## config.mk

```make
export PLATFORM = ihp-sg13g2
export DESIGN_NAME = packet_hex_framer
export DESIGN_NICKNAME = d
export VERILOG_FILES = /design/src/rtl/packet_hex_framer.sv
export SDC_FILE = /design/constraint.sdc
export NUM_CORES = 1
export LEC_CHECK = 0
export ABC_CLOCK_PERIOD_IN_PS = 1800
export CAP_MARGIN = 20
export CORE_ASPECT_RATIO = 1.5
export CORE_MARGIN = 24
export CORE_UTILIZATION = 30
export DETAILED_ROUTE_END_ITERATION = 12
export DONT_BUFFER_PORTS = 1
export GPL_TIMING_DRIVEN = 0
export PLACE_DENSITY = 0.43
export SLEW_MARGIN = 20
export SYNTH_ARGS = -nofsm -noshare
export SYNTH_HDL_FRONTEND = slang
export SYNTH_SLANG_ARGS = --single-unit
export TNS_END_PERCENT = 20
```

## constraint.sdc

```tcl
create_clock -name intclk -period 1.8 [get_ports intclk]
set_clock_uncertainty 0.1 [all_clocks]
set_input_delay 0.27 -clock intclk [delete_from_list [all_inputs] [get_ports intclk]]
set_output_delay 0.27 -clock intclk [all_outputs]
set_load 0.01 [all_outputs]
```

## src/rtl/packet_hex_framer.sv

```systemverilog
// Serializes one wide correlator packet into an uppercase ASCII-hex byte stream,
// followed by a CRC-16/CCITT-FALSE trailer (over the hex characters) and a terminator byte.
module packet_hex_framer #(
  parameter int unsigned PACKET_SIZE = 256,
  parameter logic [7:0]  TERMINATOR  = 8'h0D
) (
  input  logic                   intclk,
  input  logic                   reset,
  input  logic [PACKET_SIZE-1:0] packet_in,
  input  logic                   packet_valid,
  input  logic                   tx_ready,
  output logic [7:0]             tx_byte,
  output logic                   tx_strobe,
  output logic                   busy,
  output logic [15:0]            dropped
);

  localparam int unsigned NIBBLES = PACKET_SIZE / 4;
  localparam int unsigned CW      = (NIBBLES > 1) ? $clog2(NIBBLES) : 1;
  localparam logic [CW-1:0] LAST  = CW'(NIBBLES - 1);

  typedef enum logic [1:0] {ST_IDLE, ST_DATA, ST_CRC, ST_TERM} state_t;

  state_t                 state, state_n;
  logic [PACKET_SIZE-1:0] shreg, shreg_n;
  logic [CW-1:0]          cnt, cnt_n;
  logic [15:0]            crc, crc_n, crc_sh;
  logic [1:0]             cidx, cidx_n;
  logic [7:0]             byte_n;
  logic                   strobe_n;
  logic [15:0]            dropped_n;
  logic                   accept;

  function automatic logic [7:0] hex(input logic [3:0] n);
    return (n < 4'd10) ? (8'h30 + {4'h0, n}) : (8'h37 + {4'h0, n});
  endfunction

  function automatic logic [15:0] crc_step(input logic [15:0] c, input logic [7:0] d);
    logic [15:0] r;
    r = c ^ {d, 8'h00};
    for (int i = 0; i < 8; i++) begin
      r = r[15] ? ((r << 1) ^ 16'h1021) : (r << 1);
    end
    return r;
  endfunction

  // Next-state and next-output logic; registered outputs hold unless a byte is accepted.
  always_comb begin
    state_n   = state;
    shreg_n   = shreg;
    cnt_n     = cnt;
    crc_n     = crc;
    cidx_n    = cidx;
    byte_n    = tx_byte;
    dropped_n = dropped;
    crc_sh    = 16'h0000;
    accept    = tx_strobe && tx_ready;

    if (packet_valid && (state != ST_IDLE) && (dropped != 16'hFFFF)) begin
      dropped_n = dropped + 16'd1;
    end

    case (state)
      ST_IDLE: begin
        if (packet_valid) begin
          shreg_n = packet_in;
          cnt_n   = '0;
          crc_n   = 16'hFFFF;
          cidx_n  = 2'd0;
          byte_n  = hex(packet_in[PACKET_SIZE-1 -: 4]);
          state_n = ST_DATA;
        end
      end
      ST_DATA: begin
        if (accept) begin
          crc_n   = crc_step(crc, tx_byte);
          shreg_n = shreg << 4;
          if (cnt == LAST) begin
            cidx_n  = 2'd0;
            byte_n  = hex(crc_n[15:12]);
            state_n = ST_CRC;
          end else begin
            cnt_n  = cnt + CW'(1);
            byte_n = hex(shreg_n[PACKET_SIZE-1 -: 4]);
          end
        end
      end
      ST_CRC: begin
        if (accept) begin
          if (cidx == 2'd3) begin
            byte_n  = TERMINATOR;
            state_n = ST_TERM;
          end else begin
            cidx_n = cidx + 2'd1;
            crc_sh = crc << {cidx_n, 2'b00};
            byte_n = hex(crc_sh[15:12]);
          end
        end
      end
      ST_TERM: begin
        if (accept) begin
          byte_n  = 8'h00;
          state_n = ST_IDLE;
        end
      end
      default: state_n = ST_IDLE;
    endcase

    strobe_n = (state_n != ST_IDLE);
  end

  always_ff @(posedge intclk) begin
    if (reset) begin
      state     <= ST_IDLE;
      shreg     <= '0;
      cnt       <= '0;
      crc       <= 16'hFFFF;
      cidx      <= 2'd0;
      tx_byte   <= 8'h00;
      tx_strobe <= 1'b0;
      busy      <= 1'b0;
      dropped   <= 16'h0000;
    end else begin
      state     <= state_n;
      shreg     <= shreg_n;
      cnt       <= cnt_n;
      crc       <= crc_n;
      cidx      <= cidx_n;
      tx_byte   <= byte_n;
      tx_strobe <= strobe_n;
      busy      <= strobe_n;
      dropped   <= dropped_n;
    end
  end

endmodule

```

==> results of run 1 <==
[registers in the layout (all words and copies together) (netlist names)]
signal	flops
cidx	2
shreg	252
crc	16
dropped	16
busy	1
cnt	6
tx_byte	6
state	2
[worst reg2reg max path: stages, from the launching register on]
cell and delay (ps):
dfrbpq_1 160, buf_2 70, buf_4 90, nor2_1 70, buf_4 100, buf_4 100
and2_1 110, buf_8 90, nand2b_1 80, buf_8 100, buf_8 80, buf_8 90
buf_2 110, buf_8 90, nor2_1 40, nor3_1 100
[final cells by class]
| cell class | count | area (µm²) | share of cell area |
|---|---|---|---|
| Sequential cell | 301 | 14800 | 0.412 |
| Buffer | 156 | 1530 | 0.0426 |
| Multi-Input combinational cell | 1265 | 13400 | 0.374 |
| Tie cell | 302 | 2190 | 0.0612 |
| Clock buffer | 50 | 2250 | 0.0627 |
| Timing Repair Buffer | 129 | 1630 | 0.0455 |
| Inverter | 10 | 54.4 | 0.00152 |
[worst paths after layout]
check,from,end,slack [ps],depth (start not counted)
setup / recovery,state[1],shreg[101],80,15
hold / removal,packet_in[0],shreg[0],50,2
setup reg to reg,state[1],shreg[101],80,15
hold reg to reg,shreg[233],shreg[233],210,2
[routing by layer]
layer	share of wire	routed length, µm	global-route usage	vias to the layer above
Metal2	0.52	37900	0.172	5711
Metal4	0.0097	710	0	2
Metal5	0.000096	7	0	-
Metal1	-	-	-	6724
Metal3	0.47	34600	0.122	100
[cells in the final DEF, fill, tap and decap left out, drive strengths merged]
| cell type | netlist | layout |
|---|---|---|
| dfrbpq | 301 | 301 |
| o21ai | 26 | 26 |
| xor2 | 20 | 20 |
| nor2b | 7 | 7 |
| mux4 | 4 | 4 |
| or3 | 2 | 2 |
| inv | 10 | 10 |
| tielo | 1 | 1 |
| a221oi | 3 | 3 |
| nand4 | 5 | 5 |
| xnor2 | 27 | 27 |
| or2 | 4 | 4 |
| a21o | 1 | 1 |
| nand2 | 38 | 38 |
| and2 | 8 | 8 |
| nand2b | 13 | 13 |
| tiehi | 1 | 301 |
| nor2 | 534 | 534 |
| nand3 | 27 | 27 |
| buf | 157 | 332 |
| and4 | 7 | 7 |
| nor3 | 255 | 255 |
| a21oi | 19 | 19 |
| mux2 | 252 | 252 |
| nand3b | 1 | 1 |
| and3 | 1 | 1 |
| dlygate4sd3 | 0 | 3 |
| a22oi | 7 | 7 |
| nor4 | 3 | 3 |
| or4 | 1 | 1 |
[cells in the mapped netlist, types with 5 or more instances]
master and n:
nor2_1 533, dfrbpq_1 301, nor3_1 254, mux2_1 252
buf_1 116, nand2_1 38, buf_2 34, nand3_1 27
xnor2_1 27, o21ai_1 26, xor2_1 20, a21oi_1 19
nand2b_1 13, inv_1 10, and2_1 8, a22oi_1 7
and4_1 7, nor2b_1 7, nand4_1 5
[logic make-up after synthesis]
logic type	synth area share
compound gates	0.0184
xor+xnor	0.0233
other cells	0.000495
buf+inv	0.0455
mux	0.161
flops	0.503
simple gates	0.248
[what timing repair did]
item / in CTS / in global routing
endpoints found under the hold margin: 3 / 0
setup endpoints to repair: 255 / 241
hold buffers: 3 / 0
pin swaps: 0 / 4
setup buffers: 1 / 5
gates resized for setup: 109 / 102
[report_power, final]
part	internal, mW	switching, mW
Combinational	1.27	1.24
Clock	4.00	2.13
Sequential	9.80	0.232
[per-stage QoR]
step | std cells | power [mW] | instance area, µm² | TNS [ps]
3_3_place_gp | 2035 | 12.2 | 31500 | 0
3_5_place_dp | 2155 | 12.4 | 32400 | -125750
5_1_grt | 2213 | 19.4 | 35800 | -455
2_1_floorplan | 2035 | 11.7 | 31500 | 0
6_report | 2213 | 18.7 | 35800 | 0
4_1_cts | 2208 | 18.7 | 35100 | 0
==> impl_metrics.json, run 1 <==
{
  "grt_overflow": 0,
  "relSlewSlack": 0.876,
  "cap_violations": 0,
  "cp-start-kind": "flip-flop",
  "area_growth_pct": 22.1,
  "grt_use_total": 0.0724,
  "yosysUniqueCellTypes": 35,
  "cts_buffer_depth": 3,
  "pin_count": 286,
  "powerDensity_nw_per_um2": 522,
  "dominantRegCellSynth": "dfrbpq_1",
  "route.vias.total": 12537,
  "dpl_worst_slack_ps": -673,
  "crit_chain": "buf_2 -> buf_4 -> nor2_1 -> buf_4 -> buf_4 -> and2_1 -> buf_8 -> nand2b_1 -> buf_8 -> buf_8 -> buf_8 -> buf_2 -> buf_8 -> nor2_1 -> nor3_1",
  "synth-seq-area-share": 0.503,
  "fin_util": 0.372,
  "leakagePower_nw": 3960,
  "n_antenna_cell": 0,
  "root_buffer": "buf_16",
  "routedWlPerCell_um": 33.1,
  "crit_required_ps": 1830,
  "layout_setup_ws_ps": 77.5,
  "critPathMaxStageDelay_ps": 160,
  "crit_family": "buffers and inverters",
  "numCtsBuffers": 47,
  "slew_violations": 0,
  "synth.area.top_cells": "dfrbpq_1 50%, mux2_1 16%, nor2_1 13%",
  "die_area_um2": 131000,
  "numPortBuffers": 0,
  "drtIter0Drc": 493,
  "cts_tree": "done",
  "rsz0062_at_grt": "yes",
  "vdd_ir_drop_max_uv": 10700,
  "status": "completed",
  "fmax_mhz": 581,
  "wl_um": 73100,
  "crit_type": "reg2reg",
  "grt_max_degree": 9,
  "drtPass1Iterations": 4,
  "fanout_violations": 0,
  "grt_pass1_wl_um": 106000,
  "cp_max_fo": 8,
  "fin_crit_ps": 1720,
  "clk_latency_ps": 270,
  "finalNetCount": 2472,
  "grt_pass1_vias": 13493,
  "min_period_over_period": 0.957,
  "crit_buf_inv": 10,
  "antenna_found_initial": 0,
  "synth_top_area_cell": "dfrbpq_1",
  "arrival_ps": 1760,
  "floorplan.initialDensity": 0.304,
  "clock_sinks": 301,
  "post_drt_via_cell_ratio": 5.67,
  "fp.coreArea_um2": 96300,
  "worstMarginPinSlew_ps": 311,
  "yosysWarnings": 1,
  "postRouteAntennaNets": 0,
  "htree_levels": 3,
  "drive_gt1_frac": 0.0949,
  "syn_inst": 1735,
  "whs_ps": 51.5,
  "num-fill-cells": 6158,
  "min_path_type": "in2reg",
  "drc": 0,
  "yosysTopAreaCellShare": 0.503,
  "die_w_um": 303,
  "rows": 100,
  "crit_top_cell": "buf_8",
  "hold_viol": 0,
  "die_h_um": 431,
  "ys_ff_latch": 301,
  "place_congestion": 0.549,
  "end_kind": "flip-flop",
  "dp_hpwl_um": 58800,
  "crit_slowest_cell": "dfrbpq_1",
  "synth_area_um2": 29300,
  "avgSynthCellArea_um2": 16.9,
  "setup_viol": 0,
  "tap_cells": 0,
  "path_clk_slew_ps": 20
}
Note: power is estimated with default switching activity, not from simulation.
==> run 2, diff against run 1 <==
CTS_BUF_LIST = sg13g2_buf_8   (was unset)
==> run 2 against run 1 <==
Sequential power barely moved. Sequential cell count stayed put. Sequential share of layout area is 1.1 points higher. Count of clock-buffer cells in the layout shrank 1. Worst hold slack better by 23 ps. Critical endpoint is now shreg[52]. Largest cell class unchanged.
==> impl_metrics.json, run 2 (same netlist as run 1, synthesis figures left out) <==
{
  "tap_cells": 0,
  "fp.coreArea_um2": 96300,
  "postRouteAntennaNets": 0,
  "grt_pass1_vias": 13495,
  "crit_family": "buffers and inverters",
  "route.metal3.wl_um": 34500,
  "cap_violations": 0,
  "die_h_um": 431,
  "wl_metal4_um": 495,
  "fanout_violations": 0,
  "die_w_um": 303,
  "whs_ps": 74.2,
  "vdd_ir_drop_max_uv": 5540,
  "status": "completed",
  "pin_count": 286,
  "floorplan.initialDensity": 0.304,
  "wl_um": 73100,
  "drive_gt1_frac": 0.0956,
  "cts_tree": "done",
  "place_congestion": 0.549,
  "fmax_mhz": 582,
  "route.vias.total": 12532,
  "crit_type": "reg2reg",
  "finalNonFillerCells": 2218,
  "grt_overflow": 0,
  "grt_pass1_wl_um": 106000,
  "crit_cells": 15,
  "leakagePower_nw": 3990,
  "end_kind": "flip-flop",
  "antenna_found_initial": 0,
  "grt_use_total": 0.0727,
  "grt_max_degree": 9,
  "post_drt_via_cell_ratio": 5.65,
  "min_period_over_period": 0.954,
  "rows": 100,
  "drc": 0,
  "largest_reg_flops": 252,
  "cts_buffer_depth": 3,
  "rsz0062_at_grt": "yes",
  "setup_viol": 0,
  "arrival_ps": 1800,
  "crit_top_cell": "buf_8",
  "dp_hpwl_um": 58800,
  "crit_required_ps": 1880,
  "final_cell_mix": "531 x nor2_1, 301 x dfrbpq_1, 301 x tiehi",
  "critPathMaxStageDelay_ps": 170,
  "numCtsBuffers": 47,
  "routedWlPerCell_um": 33.0,
  "finalNetCount": 2476,
  "clock_sinks": 301,
  "mostFrequentLayoutCell": "nor2_1",
  "min_path_type": "in2reg",
  "worstMarginPinSlew_ps": 298,
  "reg2reg_depth": 15,
  "path_clk_slew_ps": 30,
  "crit_chain": "buf_2 -> buf_4 -> nor2_1 -> buf_4 -> buf_4 -> and2_1 -> buf_8 -> nand2b_1 -> buf_8 -> buf_8 -> buf_8 -> buf_2 -> buf_8 -> nor2_1 -> nor3_1",
  "powerDensity_nw_per_um2": 469,
  "whs_path_depth": 3,
  "slew_violations": 0,
  "drtIter0Drc": 473,
  "area_growth_pct": 18.9,
  "reg.largest.list": "shreg: 252 flops, crc: 16 flops, dropped: 16 flops",
  "numPortBuffers": 0,
  "crit_slowest_cell": "dfrbpq_1",
  "hold_viol": 0,
  "htree_levels": 3,
  "root_buffer": "buf_8",
  "n_antenna_cell": 0,
  "clk_latency_ps": 320,
  "crit_buf_inv": 10,
  "drt-metal2-wl_um": 38100,
  "cp_max_fo": 8,
  "cp-start-kind": "flip-flop",
  "drtPass1Iterations": 4,
  "fin_crit_ps": 1720,
  "regMostFlops": "shreg",
  "placedCellCount": 2155,
  "relSlewSlack": 0.881,
  "die_area_um2": 131000
}
run 2: changes by cell type in the layout (fill, tap and decap cells not counted), sizes merged:
cell,delta
buf,+2
inv,+2
dlygate4sd3,+1
run 2: routing by layer:
layer	part of all wire	track usage	vias up
Metal1	-	-	6725
Metal2	0.52	0.173	5710
Metal3	0.47	0.123	93
Metal4	0.0068	0	4
Metal5	0.00081	0	-
run 2: final cells by class:
class                      count  area [µm²]
timing repair buffer         133        1680
fill                        6239       61500
tie                          302        2190
sequential                   301       14700
multi-input combinational   1265       13400
clock inverter                 2        12.7
clock buffer                  49        1160
buffer                       156        1580
inverter                      10        54.4
run 2: where the power goes:
group / internal (mW) / switching, mW
Combinational: 1.29 / 1.25
Sequential: 9.78 / 0.232
Clock: 2.01 / 1.80
run 2: through the flow:
stage	utilization	instance area, µm²	setup WS (ps)	power [mW]	TNS, ps
floorplan	-	31500	265	11.7	0
global placement	0.327	31500	23.0	12.2	0
detailed placement	0.336	32400	-673	12.4	-125750
CTS	0.354	34100	2.11	16.4	0
global route	0.362	34800	-27.5	17.1	-539
finish	0.362	34800	83.1	16.4	0
run 2: what timing repair did:
item,CTS,global route
setup buffers,1,8
endpoints found under the hold margin,4,0
hold buffers,4,0
setup endpoints to repair,255,239
resized for setup,122,95
pin swaps,0,3
run 2: worst paths after layout:
check	startpoint	end	slack, ps
setup / recovery	state[1]	shreg[52]	80
hold reg to reg	shreg[233]	shreg[233]	210
setup reg to reg	state[1]	shreg[52]	80
hold / removal	packet_in[54]	shreg[54]	70
run 2: tightest hold or removal path, stage by stage:
cell and delay (ps):
mux2_1 100, nor2_1 50, nor3_1 40
==> run 3, diff against run 2 <==
ABC_AREA = 1   (was unset)
SETUP_SLACK_MARGIN = 0.1   (was unset)
==> run 3 against run 2 <==
Final cell count is 8.6% higher. Worst setup slack worse by 500 ps. Die area is 3.9% lower. Critical path type unchanged. Critical path depth is 9 higher. Sequential share of layout area is 0.27 points higher. First-iteration DRC count is 43% higher. The flow now finishes with violations (negative setup slack). Synthesized cell count is 3.7% higher. Critical endpoint is now dropped[8]. Largest power group unchanged. Largest cell class unchanged.
==> impl_metrics.json, run 3 <==
{
  "synth_top_area_cell": "dfrbpq_1",
  "leakagePower_nw": 3730,
  "synth-seq-area-share": 0.527,
  "ys_ff_latch": 301,
  "arrival_ps": 2300,
  "violations": "negative setup slack",
  "place_area_um2": 31200,
  "clk_latency_ps": 310,
  "fin_tns_setup_ps": -4580,
  "layout_setup_ws_ps": -418,
  "area_growth_pct": 23.8,
  "drive_gt1_frac": 0.109,
  "synth.area.top_cells": "dfrbpq_1 53%, a21oi_1 17%, o21ai_1 9.4%",
  "wl_um": 80000,
  "finalNetCount": 2667,
  "whs_path_depth": 3,
  "grt_pass1_wl_um": 115000,
  "avgSynthCellArea_um2": 15.6,
  "path_clk_slew_ps": 40,
  "root_buffer": "buf_8",
  "drtIter0Drc": 677,
  "reg2reg_depth": 24,
  "die_h_um": 422,
  "fmax_mhz": 451,
  "critPathMaxStageDelay_ps": 230,
  "hp-start": "packet_in[61]",
  "fanout_violations": 0,
  "yosysUniqueCellTypes": 28,
  "grt_max_degree": 11,
  "htree_levels": 3,
  "vdd_ir_drop_max_uv": 3890,
  "cts_buffer_depth": 3,
  "rows": 98,
  "antenna_found_initial": 6,
  "slew_violations": 0,
  "grt_pass1_vias": 14602,
  "yosysWarnings": 1,
  "worstMarginPinSlew_ps": 261,
  "synth_area_um2": 28000,
  "worstReg2RegEnd": "dropped[8]",
  "num-fill-cells": 6088,
  "synth_most_common_cell": "a21oi_1",
  "pin_count": 286,
  "fin_area_um2": 34700,
  "hold_viol": 0,
  "clock_sinks": 301,
  "drc": 0,
  "place_congestion": 0.549,
  "n_antenna_cell": 0,
  "crit_slowest_cell": "dfrbpq_2",
  "grt_overflow": 0,
  "regMostFlops": "shreg",
  "tap_cells": 0,
  "relSlewSlack": 0.896,
  "crit_required_ps": 1880,
  "reg.largest.list": "shreg: 252 flops, crc: 16 flops, dropped: 16 flops",
  "crit_top_cell": "buf_1",
  "status": "finished with violations",
  "die_area_um2": 126000,
  "dominantRegCellSynth": "dfrbpq_1",
  "fp.coreArea_um2": 92300,
  "numPortBuffers": 0,
  "yosysTopAreaCellShare": 0.527,
  "min_period_over_period": 1.23,
  "r2r_slack_ps": -420,
  "whs_ps": 50.6,
  "end_kind": "flip-flop",
  "dpl_worst_slack_ps": -1150,
  "final_cell_mix": "526 x a21oi_1, 301 x tiehi, 294 x dfrbpq_1",
  "cap_violations": 0,
  "crit_chain": "nand2_2 -> buf_1 -> nor3_2 -> buf_1 -> nand4_1 -> buf_1 -> buf_2 -> buf_1 -> buf_1 -> buf_1 -> buf_2 -> buf_1 -> buf_1 -> buf_2 -> buf_1 -> buf_1 -> buf_1 -> buf_1 -> buf_2 -> o21ai_1 -> nand2b_1 -> nand3_1 -> nand2_1 -> nor2_1",
  "syn_inst": 1799,
  "fin_crit_ps": 2220,
  "cts_tree": "done",
  "numCtsBuffers": 47,
  "dp_hpwl_um": 63600,
  "setup_viol": 16,
  "route.vias.total": 14039,
  "min_path_type": "in2reg",
  "postRouteAntennaNets": 0,
  "fin_util": 0.376,
  "cp-start-kind": "flip-flop",
  "routedWlPerCell_um": 33.2,
  "floorplan.initialDensity": 0.303,
  "die_w_um": 297,
  "post_drt_via_cell_ratio": 5.83,
  "largest_reg_flops": 252,
  "crit_type": "reg2reg",
  "powerDensity_nw_per_um2": 470,
  "whs_endpoint": "shreg[61]",
  "r2r_start": "dropped[1]",
  "drtPass1Iterations": 4,
  "netlist_top_cells_count": "540 x a21oi_1, 301 x dfrbpq_1, 291 x o21ai_1",
  "rsz0062_at_grt": "yes",
  "mostFrequentLayoutCell": "a21oi_1",
  "grt_use_total": 0.0818,
  "cp_max_fo": 4
}
==> run 3: cell types whose count changed in the layout (fill, tap and decap cells not counted), sizes merged, moves of 9 or more <==
cell         previous run  this run
xor2                   20         6
nor3                  255        17
mux2                  252         0
nand2                  38        48
a21oi                  19       540
inv                    12        56
buf                   334       448
nor2                  534        59
o21ai                  26       291
nor2b                   7       255
nand2b                 13         4
dlygate4sd3             4        14
==> run 3: through the flow <==
stage | std cells | power [mW]
2_1_floorplan | 2099 | 11.4
3_3_place_gp | 2099 | 12.0
3_5_place_dp | 2238 | 12.2
4_1_cts | 2359 | 16.2
5_1_grt | 2409 | 17.0
6_report | 2409 | 16.3
==> run 3: what timing repair did <==
item                       in CTS  in global routing
pin swaps                      17                 31
setup endpoints to repair     291                259
setup buffers                  65                 31
gates cloned                    0                  0
resized for setup             158                133
hold endpoints to repair        5                  9
hold buffers                    5                  9
==> run 3: power breakdown <==
part           switching [mW]  total (mW)  internal [mW]
clock network            1.81        3.83           2.01
registers               0.270        10.1           9.82
logic                    1.40        2.37          0.973
==> run 3: cell families (layout without fill, tap and decap cells) <==
family          count (synthesis)  in the layout  share of synthesized area
buf+inv                       208            518                     0.0527
simple gates                  415            415                      0.130
other cells                     2            302                   0.000518
flops                         301            301                      0.527
compound gates                841            841                      0.273
xor+xnor                       32             32                     0.0166
==> run 3: worst max path at each step <==
stage                from     endpoint  depth (start not counted)
2_1_floorplan  dropped[1]  dropped[10]                         11
3_3_place_gp     state[0]   shreg[128]                         10
3_5_place_dp     state[0]    shreg[32]                         13
4_1_cts        dropped[0]   dropped[3]                         26
5_1_grt        dropped[1]   dropped[8]                         24
6_report       dropped[1]   dropped[8]                         24
==> run 3: area by class of cell <==
| cell class | instances | area [µm²] | share of cell area |
|---|---|---|---|
| Buffer | 154 | 1420 | 0.0408 |
| Clock buffer | 49 | 1160 | 0.0334 |
| Clock inverter | 2 | 12.7 | 0.000366 |
| Inverter | 54 | 328 | 0.00948 |
| Multi-Input combinational cell | 1288 | 11900 | 0.344 |
| Sequential cell | 301 | 14800 | 0.426 |
| Tie cell | 302 | 2190 | 0.0632 |
| Timing Repair Buffer | 259 | 2860 | 0.0826 |
==> run 3: routing by layer <==
layer | part of all wire | vias up | global-route usage | wire length (µm)
Metal1 | - | 7396 | - | -
Metal2 | 0.51 | 6387 | 0.197 | 41200
Metal3 | 0.47 | 244 | 0.136 | 37300
Metal4 | 0.018 | 12 | 0.000849 | 1470
Metal5 | 0.0011 | - | 0 | 86
==> run 3: critical path: cells and delay by family (launching register included) <==
family | cells | cell delay [ps]
AO/OA/AOI/OAI | 1 | 100
buffers and inverters | 16 | 1150
flip-flops | 1 | 230
AND/OR/NAND/NOR | 7 | 510
